===== src/rtl/fsm_egress_drain_pkg.sv =====
`default_nettype none
// ============================================================================
//  Module   : fsm_egress_drain_pkg
//  Purpose  : Shared WB burst encodings, burst lengths and drain FSM states
//  Revision : 1.0 - initial release
// ============================================================================
package fsm_egress_drain_pkg;

    // WB cycle type identifiers that force a single-beat transfer
    localparam logic [2:0] CTI_CLASSIC = 3'b000;
    localparam logic [2:0] CTI_EOB     = 3'b111;

    // WB burst type extensions
    localparam logic [1:0] BTE_LINEAR  = 2'b00;
    localparam logic [1:0] BTE_WRAP4   = 2'b01;
    localparam logic [1:0] BTE_WRAP8   = 2'b10;
    localparam logic [1:0] BTE_WRAP16  = 2'b11;

    // Beat counts handed to the command sequencer
    localparam logic [4:0] LEN_1       = 5'd1;
    localparam logic [4:0] LEN_4       = 5'd4;
    localparam logic [4:0] LEN_8       = 5'd8;
    localparam logic [4:0] LEN_16      = 5'd16;

    typedef enum logic [2:0] {
        ST_IDLE  = 3'd0,
        ST_FETCH = 3'd1,
        ST_CMD   = 3'd2,
        ST_WDATA = 3'd3,
        ST_RWAIT = 3'd4
    } state_t;

endpackage
`default_nettype wire


===== src/rtl/fsm_egress_drain_len_dec.sv =====
`default_nettype none
// ============================================================================
//  Module   : fsm_egress_drain_len_dec
//  Purpose  : Burst length decoder (cti, bte -> beats), shared with WB side
//  Revision : 1.0 - initial release
// ============================================================================
module fsm_egress_drain_len_dec
    import fsm_egress_drain_pkg::*;
(
    input  logic [2:0] i_cti,
    input  logic [1:0] i_bte,
    output logic [4:0] o_len
);

    // Classic, end-of-burst and linear cycles move a single beat; wraps set the length
    always_comb begin
        o_len = LEN_1;
        if (i_cti == CTI_CLASSIC || i_cti == CTI_EOB || i_bte == BTE_LINEAR) begin
            o_len = LEN_1;
        end else begin
            case (i_bte)
                BTE_WRAP4: o_len = LEN_4;
                BTE_WRAP8: o_len = LEN_8;
                default:   o_len = LEN_16;
            endcase
        end
    end

endmodule
`default_nettype wire


===== src/rtl/fsm_egress_drain.sv =====
`default_nettype none
// ============================================================================
//  Module   : fsm_egress_drain
//  Purpose  : Memory-side drain of the WB egress FIFO: one command per
//             transaction, write beats forwarded, read beats pushed to ingress
//  Revision : 1.0 - initial release
// ============================================================================
module fsm_egress_drain
    import fsm_egress_drain_pkg::*;
#(
    parameter int AW = 32,
    parameter int DW = 32
)
(
    input  logic              wb_clk,
    input  logic              wb_rst,
    input  logic              i_egress_fifo_empty,
    output logic              o_egress_fifo_re,
    input  logic              i_eg_we,
    input  logic [2:0]        i_eg_cti,
    input  logic [1:0]        i_eg_bte,
    input  logic [AW-1:0]     i_eg_adr,
    input  logic [DW/8-1:0]   i_eg_sel,
    input  logic [DW-1:0]     i_eg_dat,
    output logic              o_cmd_valid,
    input  logic              i_cmd_ready,
    output logic              o_cmd_we,
    output logic [AW-1:0]     o_cmd_adr,
    output logic [4:0]        o_cmd_len,
    output logic              o_wr_valid,
    input  logic              i_wr_ready,
    output logic [DW-1:0]     o_wr_dat,
    output logic [DW/8-1:0]   o_wr_sel,
    output logic              o_wr_last,
    input  logic              i_rd_valid,
    input  logic [DW-1:0]     i_rd_dat,
    output logic              o_ingress_fifo_we,
    output logic [DW-1:0]     o_ingress_fifo_dat,
    input  logic [4:0]        i_ingress_fifo_free,
    output logic              o_busy,
    output logic              o_err
);

    state_t             r_state;
    logic               r_we;
    logic [AW-1:0]      r_adr;
    logic [4:0]         r_len;
    logic               r_cmd_valid;
    logic               r_full;     // beat register holds a write beat
    logic               r_pend;     // popped write beat is on the egress bus now
    logic [DW-1:0]      r_dat;
    logic [DW/8-1:0]    r_sel;
    logic [4:0]         r_cnt;      // beats completed in the current burst
    logic [4:0]         r_pop;      // egress entries consumed by the current burst
    logic               r_err;

    logic [4:0]         w_len;
    logic               w_have;
    logic               w_wr_valid;
    logic               w_wr_acc;
    logic               w_at_last;
    logic               w_more;
    logic               w_re;
    logic               w_rd_push;

    fsm_egress_drain_len_dec u_len_dec (
        .i_cti (i_eg_cti),
        .i_bte (i_eg_bte),
        .o_len (w_len)
    );

    // A beat is presentable either straight off the egress bus or from the
    // holding register, which keeps one beat per cycle without a bubble.
    assign w_have     = r_full | r_pend;
    assign w_wr_valid = (r_state == ST_WDATA) && w_have;
    assign w_wr_acc   = w_wr_valid && i_wr_ready;
    assign w_at_last  = (r_cnt == r_len - 5'd1);
    assign w_more     = (r_pop != r_len);
    assign w_re       = ((r_state == ST_IDLE) && !i_egress_fifo_empty) ||
                        ((r_state == ST_WDATA) && w_more && !i_egress_fifo_empty &&
                         (!w_have || w_wr_acc));
    assign w_rd_push  = (r_state == ST_RWAIT) && i_rd_valid;

    assign o_egress_fifo_re   = w_re;
    assign o_cmd_valid        = r_cmd_valid;
    assign o_cmd_we           = r_we;
    assign o_cmd_adr          = r_adr;
    assign o_cmd_len          = r_len;
    assign o_wr_valid         = w_wr_valid;
    assign o_wr_dat           = r_pend ? i_eg_dat : r_dat;
    assign o_wr_sel           = r_pend ? i_eg_sel : r_sel;
    assign o_wr_last          = w_wr_valid && w_at_last;
    assign o_ingress_fifo_we  = w_rd_push;
    assign o_ingress_fifo_dat = w_rd_push ? i_rd_dat : '0;
    assign o_busy             = (r_state != ST_IDLE);
    assign o_err              = r_err;

    // Drain state machine with its command, beat and error registers
    always_ff @(posedge wb_clk or posedge wb_rst) begin
        if (wb_rst) begin
            r_state     <= ST_IDLE;
            r_we        <= 1'b0;
            r_adr       <= '0;
            r_len       <= '0;
            r_cmd_valid <= 1'b0;
            r_full      <= 1'b0;
            r_pend      <= 1'b0;
            r_dat       <= '0;
            r_sel       <= '0;
            r_cnt       <= '0;
            r_pop       <= '0;
            r_err       <= 1'b0;
        end else begin
            // Read data with no burst to receive it is dropped and flagged
            if (i_rd_valid && r_state != ST_RWAIT) begin
                r_err <= 1'b1;
            end

            case (r_state)
                ST_IDLE: begin
                    r_cnt  <= '0;
                    r_pop  <= '0;
                    r_full <= 1'b0;
                    r_pend <= 1'b0;
                    if (!i_egress_fifo_empty) begin
                        r_state <= ST_FETCH;
                    end
                end

                ST_FETCH: begin
                    r_we   <= i_eg_we;
                    r_adr  <= i_eg_adr;
                    r_len  <= w_len;
                    r_dat  <= i_eg_dat;
                    r_sel  <= i_eg_sel;
                    r_full <= i_eg_we;
                    r_pop  <= 5'd1;
                    // Reads wait until the ingress FIFO can absorb the whole burst
                    r_cmd_valid <= i_eg_we || (i_ingress_fifo_free >= w_len);
                    r_state     <= ST_CMD;
                end

                ST_CMD: begin
                    if (r_cmd_valid && i_cmd_ready) begin
                        r_cmd_valid <= 1'b0;
                        r_state     <= r_we ? ST_WDATA : ST_RWAIT;
                    end else if (r_we || (i_ingress_fifo_free >= r_len)) begin
                        r_cmd_valid <= 1'b1;
                    end
                end

                ST_WDATA: begin
                    if (w_wr_acc) begin
                        r_cnt  <= r_cnt + 5'd1;
                        r_full <= 1'b0;
                    end else if (r_pend) begin
                        // Stalled beat must be captured: the bus is valid for one cycle only
                        r_full <= 1'b1;
                        r_dat  <= i_eg_dat;
                        r_sel  <= i_eg_sel;
                    end
                    r_pend <= w_re;
                    if (w_re) begin
                        r_pop <= r_pop + 5'd1;
                    end
                    if (w_wr_acc && w_at_last) begin
                        r_state <= ST_IDLE;
                    end
                end

                ST_RWAIT: begin
                    if (w_rd_push) begin
                        r_cnt <= r_cnt + 5'd1;
                        if (w_at_last) begin
                            r_state <= ST_IDLE;
                        end
                    end
                end

                default: r_state <= ST_IDLE;
            endcase
        end
    end

endmodule
`default_nettype wire

===== config.mk =====
export PLATFORM = ihp-sg13g2
export DESIGN_NAME = fsm_egress_drain
export DESIGN_NICKNAME = d
export VERILOG_FILES = /design/src/rtl/fsm_egress_drain_pkg.sv /design/src/rtl/fsm_egress_drain_len_dec.sv /design/src/rtl/fsm_egress_drain.sv
export SDC_FILE = /design/constraint.sdc
export NUM_CORES = 1
export LEC_CHECK = 0
export ABC_CLOCK_PERIOD_IN_PS = 3900
export BUFFER_PORTS_ARGS = -buffer_cell sg13g2_buf_2
export CAP_MARGIN = 5
export CORE_MARGIN = 24
export CORE_UTILIZATION = 50
export DETAILED_ROUTE_END_ITERATION = 10
export PLACE_DENSITY = 0.83
export SLEW_MARGIN = 20
export SYNTH_ARGS = -nofsm -noshare
export SYNTH_HDL_FRONTEND = slang
export SYNTH_SLANG_ARGS = --single-unit

===== constraint.sdc =====
create_clock -name wb_clk -period 3.9 [get_ports wb_clk]
set_input_delay 1.17 -clock wb_clk [delete_from_list [all_inputs] [get_ports wb_clk]]
set_output_delay 1.17 -clock wb_clk [all_outputs]
set_load 0.02 [all_outputs]

==> summary.md, run 1 <==
| Metric | Value |
|---|---|
| P_sw | `1.34 mW` |
| Fraction of final layout cells sized beyond drive strength 1 | `a little under two fifths` |
| Clock-pin slew of the registers on the worst-case setup and hold paths | `~30 ps` |
| Synth warn | `1` |
| Power per unit of standard cell area | `410 nW/um^2` |
| Largest net degree at the start of global routing | `17` |
| Antenna violations before repair | `0` |
| Worst slew pin tran | `321 ps` |
| Clock buffer depth | `2` |
| GRT Overall Usage | `8.44%` |
| Number of hold-slack violations in the final timing report | `0` |
| Startpoint-to-endpoint class of the critical path | `input port to output pin` |
| Max VDD drop | `roughly 0.0036 V` |
| Total inserted antenna cells | `0` |
| Worst Hold Class | `flop to flop` |
| Tmin final | `3160 ps` |
| Area growth syn-to-layout | `27.4%` |
| Max-capacitance violation count | `0` |
| Commonest register cell after synthesis | `sg13g2_dfrbpq_1` |
| Final-stage net count | `between 700 and 800` |
| Vias per std cell | `5.68` |
| Synth unique cells | `32` |
| Total number of vias | `3,837` |
| Port-buffer cells | `228` |
| Max-slew violation total from the final report | `0` |
| Avg Synthesized Cell Area | `20.6 sq um` |
| Pins over their fanout limit | `1` |
| Remaining Overflow, GRT | `0` |
| Required time of the worst setup path | `2730 ps` |
| Total setup violations reported at the end of the flow | `0` |
| Clock root cell | `sg13g2_buf_4` |
| Worst Setup Slack post-DPL | `between 700 and 800 ps` |
| Sequential Power Share | `46.8%` |
| Num ports | `230` |
| Combinational power share | `41.0%` |
| Post-CTS setup buffer count | `0` |
| Fraction of power spent switching nets | `29.9%` |
| Post-synthesis sequential area ratio | `51.5%` |
| RePlAce Congestion | `0.609` |
| Die width | `approximately 180 microns` |
| Area enclosed by the die boundary | `32,000 sq um` |
| Resize count post-CTS | `0` |
| Failing checks | `fanout limit` |
| Number of flip-flops and latches in the synthesized netlist | `90` |
| Count of cells along the worst register-to-register path | `7` |
| Cell Int Power | `3.13 mW` |
| DRT Pass-1 Iters | `4` |
| Post-Route Skew | `6.20 ps` |
| Kind of launch point of the worst setup path | `input port` |
| CTS tree | `done` |
| Antenna-violating nets left | `0` |
| Area of the placeable core | `16,300 sq um` |
| Worst slew margin | `87.2%` |
| Netlist area before placement | `roughly 8600 sq um` |
| Iteration-0 DRC Markers | `199` |
| Die height | `179 microns` |
| Num tapcells | `0` |
| Hold Path Stages | `2` |
| Static leakage | `between 400 and 500 nW` |
| Endpoint arrival time on the critical path | `1990 ps` |
| Setup TNS | `0 ps` |
| Unrepaired setup endpoints after global routing | `false` |
| Largest driver fanout on the critical path | `8` |
| Wire length of the first global-routing pass | `29,800 microns` |
| Hold buffers post-CTS | `0` |
| CTS Buf Count | `17` |
| Routed wire length per instance | `30.9 microns` |
| Number of levels the H-tree was split into | `4` |
| Slack of the critical path | `737 ps` |
| Syn_nets | `533` |
| Skew-Pair Late Insertion Delay | `330 ps` |
| Period utilization | `about four fifths` |
| Initial core utilization | `52.6%` |
| Total routed wirelength | `20,900 microns` |
| Number of fill cells | `between 700 and 800` |
| Crit path capture type | `output pin` |
| Number of global-route vias before repair | `between 4,000 and 5,000` |
| Row count | `33` |
| Clock Sinks | `90` |
| HPWL Detailed | `roughly 18,000 microns` |
| Peak Freq | `0.316 GHz` |
| Result of the run | `complete, but fails checks` |
| DRC violation count after routing | `0` |
| Portion of total power attributed to the clock network | `12.2%` |
| Number of cells produced by synthesis | `416` |
-- final cells by class --
class                      instances  area (sq um)  area share (%)
clock buffer                      17           392            3.59
clock inverter                     6          32.7           0.299
inverter                          14          78.0           0.715
multi-input combinational        282          3650            33.4
sequential                        90          4410            40.4
tie                                1          7.26          0.0665
timing repair buffer             266          2340            21.5
-- layout by cell type, fill, tap and decap left out, types with 3 or more instances in the layout --
cell type / netlist / layout
sg13g2_a21o_1: 5 / 5
sg13g2_a21oi_1: 15 / 15
sg13g2_and2_1: 37 / 37
sg13g2_and3_1: 3 / 3
sg13g2_buf_1: 5 / 38
sg13g2_buf_2: 6 / 228
sg13g2_buf_8: 8 / 16
sg13g2_dfrbpq_1: 90 / 90
sg13g2_inv_1: 13 / 19
sg13g2_mux2_1: 111 / 111
sg13g2_nand2_1: 8 / 8
sg13g2_nand2b_1: 8 / 8
sg13g2_nand3_1: 6 / 6
sg13g2_nand4_1: 4 / 4
sg13g2_nor2_1: 20 / 20
sg13g2_nor2b_1: 6 / 6
sg13g2_nor3_1: 4 / 4
sg13g2_nor4_1: 3 / 3
sg13g2_o21ai_1: 32 / 32
sg13g2_or2_1: 3 / 3
sg13g2_xnor2_1: 4 / 4
sg13g2_xor2_1: 3 / 3
-- power groups by stage --
| stage | clock network, mW | registers (mW) | logic (mW) |
|---|---|---|---|
| after floorplan | 0 | 2.14 | 1.27 |
| after global placement | 0 | 2.09 | 1.80 |
| after detailed placement | 0 | 2.11 | 1.84 |
| after CTS | 0.560 | 2.10 | 1.85 |
| after global routing | 0.595 | 2.14 | 1.98 |
| final | 0.547 | 2.09 | 1.83 |
-- critical path, stage by stage --
cell and delay, ps:
sg13g2_buf_2 70, sg13g2_nand3_1 150, sg13g2_inv_2 110, sg13g2_buf_1 120, sg13g2_buf_1 150, sg13g2_and2_1 120
sg13g2_buf_2 100
-- through the flow --
stage	power (mW)	util, %	area [sq um]	hold slack, ps	std cells
floorplan	3.41	-	8560	264	416
global placement	3.88	64.4	10500	277	653
detailed placement	3.95	64.4	10500	279	653
CTS	4.51	67.0	10900	289	676
global route	4.71	67.0	10900	304	676
finish	4.47	67.0	10900	287	676
-- metal layers --
layer   track usage (%)  routed length (microns)  vias up
Metal1                -                        -     2030
Metal5                0                       36        -
Metal3             14.4                    10200       51
Metal4            0.156                      339        2
Metal2             19.7                    10300     1754
-- cell families (layout without fill, tap and decap cells) --
family          count (synthesis)  in the layout  synth area share [%]
other cells                     1              1                0.0847
buf+inv                        43            303                  5.87
mux                           111            111                  23.5
simple gates                  107            107                  11.3
xor+xnor                        7              7                  1.19
compound gates                 57             57                  6.53
flops                          90             90                  51.5
-- state kept, by name, indices dropped and copies added, names as in the netlist --
name / cells
r_pop: 5
r_dat: 32
o_cmd_adr: 32
r_state: 3
r_full: 1
o_cmd_we: 1
r_cnt: 5
o_cmd_valid: 1
r_sel: 4
r_pend: 1
o_cmd_len: 4
o_err: 1
-- Yosys cell counts, drive strengths merged (2+ instances only) --
library cell	n	area (sq um)
a21o	5	63.5
mux2	111	2010
buf	29	425
a21oi	17	165
a221oi	2	29.0
nor2b	6	54.4
nor3	4	36.3
nor2	21	156
o21ai	32	290
nand4	4	43.5
inv	14	78.0
nor4	4	54.4
dfrbpq	90	4410
nand3b	2	25.4
and3	3	38.1
xnor2	4	58.1
xor2	3	43.5
nand2b	8	72.6
nand2	8	58.1
nand3	6	54.4
and2	37	336
or2	3	27.2
-- worst paths after layout --
| check | from | end | slack (ps) |
|---|---|---|---|
| hold / removal | r_full | r_full | 290 |
| setup reg to reg | r_state[2] | r_dat[18] | 2060 |
| min in group asynchronous | wb_rst | o_cmd_adr[2] | 1170 |
| hold reg to reg | r_full | r_full | 290 |
| setup / recovery | i_rd_valid | o_ingress_fifo_dat[30] | 740 |
| max in group asynchronous | wb_rst | r_dat[16] | 2000 |
Note: power is estimated with default switching activity, not from simulation.
==> run 2: changes to the inputs <==
--- a/config.mk
+++ b/config.mk
@@ -5,13 +5,13 @@
 export SDC_FILE = /design/constraint.sdc
 export NUM_CORES = 1
 export LEC_CHECK = 0
-export ABC_CLOCK_PERIOD_IN_PS = 3900
+export ABC_CLOCK_PERIOD_IN_PS = 2500
 export BUFFER_PORTS_ARGS = -buffer_cell sg13g2_buf_2
 export CAP_MARGIN = 5
 export CORE_MARGIN = 24
-export CORE_UTILIZATION = 50
+export CORE_UTILIZATION = 44
 export DETAILED_ROUTE_END_ITERATION = 10
-export PLACE_DENSITY = 0.83
+export PLACE_DENSITY = 0.78
 export SLEW_MARGIN = 20
 export SYNTH_ARGS = -nofsm -noshare
 export SYNTH_HDL_FRONTEND = slang
==> constraint.sdc (replaced) <==
create_clock -name wb_clk -period 2.5 [get_ports wb_clk]
set_input_delay 0.75 -clock wb_clk [delete_from_list [all_inputs] [get_ports wb_clk]]
set_output_delay 0.75 -clock wb_clk [all_outputs]
set_load 0.02 [all_outputs]
==> summary.md, run 2 (synthesis results as in run 1) <==
| Metric | Value |
|---|---|
| Result of the run | `complete, but fails checks` |
| Failing checks | `fanout limit` |
| Clock root cell | `sg13g2_buf_8` |
| DRC violation count after routing | `0 (unchanged)` |
| Metal3 WL | `9750 microns (-4.1%)` |
| Vias per std cell | `5.78 (+1.9%)` |
| Area of the placeable core | `18,900 sq um (+16%)` |
| Kind of launch point of the worst setup path | `flop` |
| Period utilization | `88.7%` |
| Worst slew pin tran | `389 ps (+68.1 ps)` |
| Remaining Overflow, GRT | `0 (unchanged)` |
| Start point of the critical path | `o_cmd_len[2]` |
| CTS tree | `done` |
| Startpoint-to-endpoint class of the critical path | `flop to output pin` |
| HPWL Detailed | `17,600 microns (about the same)` |
| Total length of routed Metal4 wires | `465 microns (+37%)` |
| Reg2reg start | `r_state[1]` |
| Largest net degree at the start of global routing | `17 (unchanged)` |
| Layer with the highest usage after global routing | `Metal2` |
| Post-route insts no fill | `681 (+0.74%)` |
| Antenna violations before repair | `0 (unchanged)` |
| Max VDD drop | `0.00917 V (+160%)` |
| Global routing usage on Metal4 | `0.199% (+0.042 points)` |
| Worst slew margin | `84.5% (-2.7 points)` |
| Wire length of the first global-routing pass | `31,000 microns (+4.1%)` |
| Max-slew violation total from the final report | `0 (unchanged)` |
| Clock buffer depth | `2 (unchanged)` |
| Resize count post-CTS | `0 (unchanged)` |
| Skew-Pair Late Insertion Delay | `290 ps (-40 ps)` |
| DRT Pass-1 Iters | `4 (unchanged)` |
| Final-stage net count | `794 (+0.63%)` |
| Largest driver fanout on the critical path | `8 (unchanged)` |
| Total number of vias | `3,938 (+2.6%)` |
| Antenna-violating nets left | `0 (unchanged)` |
| Total placed cells including tap cells | `658 (+0.77%)` |
| Hold buffers post-CTS | `0 (unchanged)` |
| Port-buffer cells | `228 (unchanged)` |
| Setup TNS | `0 ps (unchanged)` |
| Unrepaired setup endpoints after global routing | `false` |
| Clock Sinks | `90 (unchanged)` |
| Endpoint arrival time on the critical path | `1470 ps (-520 ps)` |
| Number of fill cells | `931 (+22%)` |
| Global-route track usage on Metal3 | `12.7% (-1.7 points)` |
| Pins over their fanout limit | `1 (unchanged)` |
| GRT Overall Usage | `7.80% (-0.63 points)` |
| Row count | `36 (+9.1%)` |
| Post-CTS setup buffer count | `0 (unchanged)` |
| Most common cell after layout, fill and taps aside | `sg13g2_buf_2` |
| Total routed wirelength | `20,800 microns (-0.19%)` |
| Initial core utilization | `45.2% (-7.4 points)` |
| Power per unit of standard cell area | `665 nW/um^2 (+62%)` |
| Die height | `188 microns (+4.8%)` |
| Num tapcells | `0 (unchanged)` |
| Hold Path Origin | `o_err` |
| Number of global-route vias before repair | `4,223 (+2.3%)` |
| Metal2 wire length | `10,600 microns (+2.8%)` |
| Commonest non-fill, non-tap cells in the layout | `sg13g2_buf_2, sg13g2_mux2_1, sg13g2_dfrbpq_1` |
| Count of cells along the worst register-to-register path | `7 (unchanged)` |
| Peak Freq | `0.451 GHz` |
| Area taken by multi-input logic gates | `3650 sq um (unchanged)` |
| Total setup violations reported at the end of the flow | `0 (unchanged)` |
| CTS Buf Count | `17 (unchanged)` |
| Num ports | `230 (unchanged)` |
| Static leakage | `575 nW (+36%)` |
| Global routing Metal2 resource utilization | `19.0% (-0.76 points)` |
| Fraction of final layout cells sized beyond drive strength 1 | `37.3% (+0.32 points)` |
| Number of hold-slack violations in the final timing report | `0 (unchanged)` |
| Crit path capture type | `output pin` |
| Number of levels the H-tree was split into | `4 (unchanged)` |
| Iteration-0 DRC Markers | `180 (-9.5%)` |
| Total inserted antenna cells | `0 (unchanged)` |
| Clock-pin slew of the registers on the worst-case setup and hold paths | `30 ps (about the same)` |
| Worst Hold Class | `flop to flop` |
| Max-capacitance violation count | `0 (unchanged)` |
| Routed wire length per instance | `30.6 microns (-0.92%)` |
| Hold Path Stages | `1 (-1)` |
| Area growth syn-to-layout | `32.2%` |
| Die width | `188 microns (+4.8%)` |
| Post-Route Skew | `5.09 ps (-1.11 ps)` |
| RePlAce Congestion | `0.624 (+2.3%)` |
| Required time of the worst setup path | `1750 ps (-980 ps)` |
| Total area of sequential cells | `4410 sq um (unchanged)` |
| Area enclosed by the die boundary | `35,200 sq um (+9.9%)` |
| Tmin final | `between 2000 and 2500 ps` |
run 2: report_power, final:
part | internal (mW) | total [mW] | switching [mW]
combinational | 1.47 | 2.86 | 1.39
clock | 0.964 | 1.40 | 0.439
sequential | 2.95 | 3.26 | 0.304
total | 5.39 | 7.52 | 2.13
run 2: critical path, stage by stage, from the launching register on:
cell,delay [ps]
sg13g2_dfrbpq_1,270
sg13g2_xor2_1,160
sg13g2_and3_1,140
sg13g2_o21ai_1,80
sg13g2_nor4_2,270
sg13g2_and2_1,140
sg13g2_buf_2,110
run 2: layout make-up:
cell class / count / share of cell area, %
Clock buffer: 17 / 6.62
Clock inverter: 6 / 0.289
Inverter: 14 / 0.705
Multi-Input combinational cell: 282 / 32.2
Sequential cell: 90 / 38.9
Tie cell: 1 / 0.0641
Timing Repair Buffer: 271 / 21.2
run 2: path summary, 6_finish.rpt:
path / to / slack, ps
setup / recovery: o_wr_last / 280
hold / removal: o_err / 290
setup reg to reg: r_cnt[3] / 1140
hold reg to reg: o_err / 290
max in group asynchronous: r_cnt[3] / 1260
min in group asynchronous: o_cmd_adr[11] / 700
run 2: metal layers:
metal	up-vias	share of wire, %
Metal3	87	47
Metal5	-	0
Metal4	0	2.2
Metal1	2043	-
Metal2	1808	51
run 2: stage by stage:
step | total power, mW | worst slack (ps) | hold slack (ps) | instance area, sq um | util [%]
finish | 7.52 | 282 | 285 | 11300 | 59.8
global route | 7.91 | 128 | 305 | 11300 | 59.8
CTS | 7.59 | 258 | 286 | 11300 | 59.8
detailed placement | 6.17 | 274 | 278 | 10500 | 55.6
global placement | 6.10 | 350 | 271 | 10500 | 55.6
floorplan | 5.32 | 537 | 264 | 8570 | -
==> run 3: changes to the inputs <==
--- a/config.mk
+++ b/config.mk
@@ -9,10 +9,10 @@
 export BUFFER_PORTS_ARGS = -buffer_cell sg13g2_buf_2
 export CAP_MARGIN = 5
 export CORE_MARGIN = 24
-export CORE_UTILIZATION = 44
+export CORE_UTILIZATION = 45
 export DETAILED_ROUTE_END_ITERATION = 10
-export PLACE_DENSITY = 0.78
-export SLEW_MARGIN = 20
+export PLACE_DENSITY = 0.79
 export SYNTH_ARGS = -nofsm -noshare
 export SYNTH_HDL_FRONTEND = slang
+export SYNTH_HIERARCHICAL = 1
 export SYNTH_SLANG_ARGS = --single-unit
==> summary.md, run 3 <==
| Metric | Value |
|---|---|
| Hold buffers post-CTS | `0 (unchanged)` |
| Clock root cell | `sg13g2_buf_8` |
| Syn_nets | `561 (+5.3%)` |
| Total routed wirelength | `21,700 microns (+4.4%)` |
| Post-synthesis sequential area ratio | `50.4% (-1.0 points)` |
| Clock buffer depth | `2 (unchanged)` |
| Area growth syn-to-layout | `31.8%` |
| Antenna-violating nets left | `0 (unchanged)` |
| Number of flip-flops and latches in the synthesized netlist | `91 (+1.1%)` |
| Kind of launch point of the worst setup path | `input port` |
| Largest net degree at the start of global routing | `17 (unchanged)` |
| Failing checks | `fanout limit` |
| Commonest register cell after synthesis | `sg13g2_dfrbpq_1` |
| Skew-Pair Late Insertion Delay | `290 ps (about the same)` |
| Max-capacitance violation count | `0 (unchanged)` |
| Max Used Layer | `Metal4` |
| CTS tree | `done` |
| Iteration-0 DRC Markers | `194 (+7.8%)` |
| Routed wire length per instance | `30.7 microns (+0.59%)` |
| Number of global-route vias before repair | `4,457 (+5.5%)` |
| Crit path capture type | `output pin` |
| Number of levels the H-tree was split into | `4 (unchanged)` |
| Result of the run | `complete, but fails checks` |
| Endpoint arrival time on the critical path | `1440 ps (-30 ps)` |
| Synth warn | `4 (+3)` |
| Wire length of the first global-routing pass | `32,500 microns (+4.7%)` |
| Max VDD drop | `0.00605 V (-34%)` |
| Clock-pin slew of the registers on the worst-case setup and hold paths | `30 ps (about the same)` |
| Worst slew margin | `87.3% (+2.9 points)` |
| Hold Path Origin | `o_err` |
| Most used standard cells in the synthesized netlist | `sg13g2_mux2_1, sg13g2_dfrbpq_1, sg13g2_and2_1` |
| Synth unique cells | `34 (+6.3%)` |
| Num ports | `230 (unchanged)` |
| Max-slew violation total from the final report | `0 (unchanged)` |
| Final-stage net count | `821 (+3.4%)` |
| Port-buffer cells | `229 (+0.44%)` |
| Period utilization | `87.7% (-1.1 points)` |
| Leading post-synthesis cells by cell area | `sg13g2_dfrbpq_1, sg13g2_mux2_1, sg13g2_and2_1` |
| Num tapcells | `0 (unchanged)` |
| Total length of routed Metal4 wires | `275 microns (-41%)` |
| Fraction of final layout cells sized beyond drive strength 1 | `36.8% (-0.52 points)` |
| GRT Overall Usage | `8.08% (+0.28 points)` |
| Startpoint-to-endpoint class of the critical path | `input port to output pin` |
| Die width | `188 microns (+0.34%)` |
| Worst slew pin tran | `317 ps (-72.1 ps)` |
| Die height | `188 microns (+0.34%)` |
| Setup TNS | `0 ps (unchanged)` |
| Post-CTS setup buffer count | `0 (unchanged)` |
| Row count | `36 (unchanged)` |
| Antenna violations before repair | `0 (unchanged)` |
| Remaining Overflow, GRT | `0 (unchanged)` |
| HPWL Detailed | `18,300 microns (+4.1%)` |
| Number of cells produced by synthesis | `444 (+6.7%)` |
| Metal3 WL | `9100 microns (-6.7%)` |
| Unrepaired setup endpoints after global routing | `false` |
| Initial core utilization | `46.5% (+1.3 points)` |
| Avg Synthesized Cell Area | `19.9 sq um (-3.3%)` |
| Peak Freq | `0.456 GHz (+1.2%)` |
| Final hold slack | `314 ps (+28.6 ps)` |
| Total setup violations reported at the end of the flow | `0 (unchanged)` |
| Area enclosed by the die boundary | `35,400 sq um (+0.67%)` |
| Clock Sinks | `91 (+1.1%)` |
| Slack of the worst reg-to-reg path | `1070 ps (-70 ps)` |
| Worst Hold Class | `flop to flop` |
| Metal2 wire length | `12,400 microns (+17%)` |
| Commonest non-fill, non-tap cells in the layout | `sg13g2_buf_2, sg13g2_mux2_1, sg13g2_dfrbpq_1` |
| Netlist area before placement | `8840 sq um (+3.2%)` |
| Area of the placeable core | `19,000 sq um (+0.35%)` |
| Total number of vias | `4,110 (+4.4%)` |
| Vias per std cell | `5.81 (+0.53%)` |
| Slack of the critical path | `308 ps (+26.3 ps)` |
| Total inserted antenna cells | `0 (unchanged)` |
| Tmin final | `2190 ps (-26.3 ps)` |
| DRC violation count after routing | `0 (unchanged)` |
| Reg2reg start | `r_state[1]` |
| Most common cell after layout, fill and taps aside | `sg13g2_buf_2` |
| DRT Pass-1 Iters | `4 (unchanged)` |
| Required time of the worst setup path | `1750 ps (about the same)` |
| Largest driver fanout on the critical path | `8 (unchanged)` |
| Start point of the critical path | `i_rd_valid` |
| Static leakage | `550 nW (-4.3%)` |
| Cell with the most instances after synthesis | `sg13g2_mux2_1` |
| Post-Route Skew | `5.34 ps (+0.252 ps)` |
| CTS Buf Count | `17 (unchanged)` |
| Worst Setup Slack post-DPL | `310 ps (+35.6 ps)` |
| Number of hold-slack violations in the final timing report | `0 (unchanged)` |
| Power per unit of standard cell area | `634 nW/um^2 (-4.6%)` |
| Post-synthesis cell type with the largest combined area | `sg13g2_dfrbpq_1` |
| Share of Yosys cell area claimed by the top area cell type | `50.4% (-1.0 points)` |
| Resize count post-CTS | `0 (unchanged)` |
| RePlAce Congestion | `0.591 (-5.2%)` |
| Pins over their fanout limit | `1 (unchanged)` |
[run 3: cell count changes after synthesis, moves of 3 or more]
cell | previous run | this run
sg13g2_a22oi_1 | 1 | 5
sg13g2_buf_1 | 5 | 12
sg13g2_xor2_1 | 3 | 6
sg13g2_xnor2_1 | 4 | 1
sg13g2_o21ai_1 | 32 | 17
sg13g2_nand2b_1 | 8 | 13
sg13g2_buf_4 | 10 | 5
sg13g2_nor2_1 | 20 | 14
sg13g2_nand2_1 | 8 | 19
sg13g2_nand3_1 | 6 | 16
sg13g2_nor2b_1 | 6 | 11
[run 3: final timing paths]
kind                            depth (start not counted)                endpoint
worst max register to register                          7                r_cnt[2]
max in group asynchronous                               5               r_dat[28]
worst max-delay path                                    6  o_ingress_fifo_dat[28]
worst min-delay path                                    1                   o_err
worst min register to register                          1                   o_err
min in group asynchronous                               2            o_cmd_adr[2]
[run 3: worst max-delay path, stage by stage]
cell	delay (ps)
sg13g2_buf_2	70
sg13g2_nand3_1	100
sg13g2_inv_1	120
sg13g2_buf_1	170
sg13g2_and2_1	120
sg13g2_buf_2	110
[run 3: cell type report]
cell class	instances	area, sq um
Multi-Input combinational cell	308	3910
Clock inverter	5	27.2
Clock buffer	17	749
Tie cell	1	7.26
Timing Repair Buffer	273	2430
Fill cell	964	7360
Sequential cell	91	4460
Inverter	12	67.1
[run 3: kinds of logic (layout without fill, tap and decap cells)]
kind of cell	count (synthesis)	in the layout	share of synthesized area, %
and+or+nand+nor	139	139	14.3
muxes	112	112	23.0
DFF	91	91	50.4
AOI/OAI and AO/OA	50	50	5.79
buffers and inverters	44	307	5.24
xor gates and xnor gates	7	7	1.15
other	1	1	0.0821
[run 3: stage by stage]
step / instance area [sq um] / util, % / power [mW] / std cells
after floorplan: 8840 / - / 5.16 / 444
after global placement: 10900 / 57.2 / 5.95 / 685
after detailed placement: 10900 / 57.2 / 6.02 / 685
after CTS: 11600 / 61.3 / 7.44 / 707
after global routing: 11600 / 61.3 / 7.74 / 707
final: 11600 / 61.3 / 7.39 / 707
[run 3: where the power goes]
group / internal (mW) / switching (mW)
sequential: 2.93 / 0.302
combinational: 1.41 / 1.34
clock: 0.962 / 0.443
total: 5.31 / 2.08
[run 3: metal layers]
metal	up-vias	global-route usage, %
Metal3	59	12.1
Metal4	0	0.0871
Metal1	2136	-
Metal2	1915	21.1
Metal5	-	0
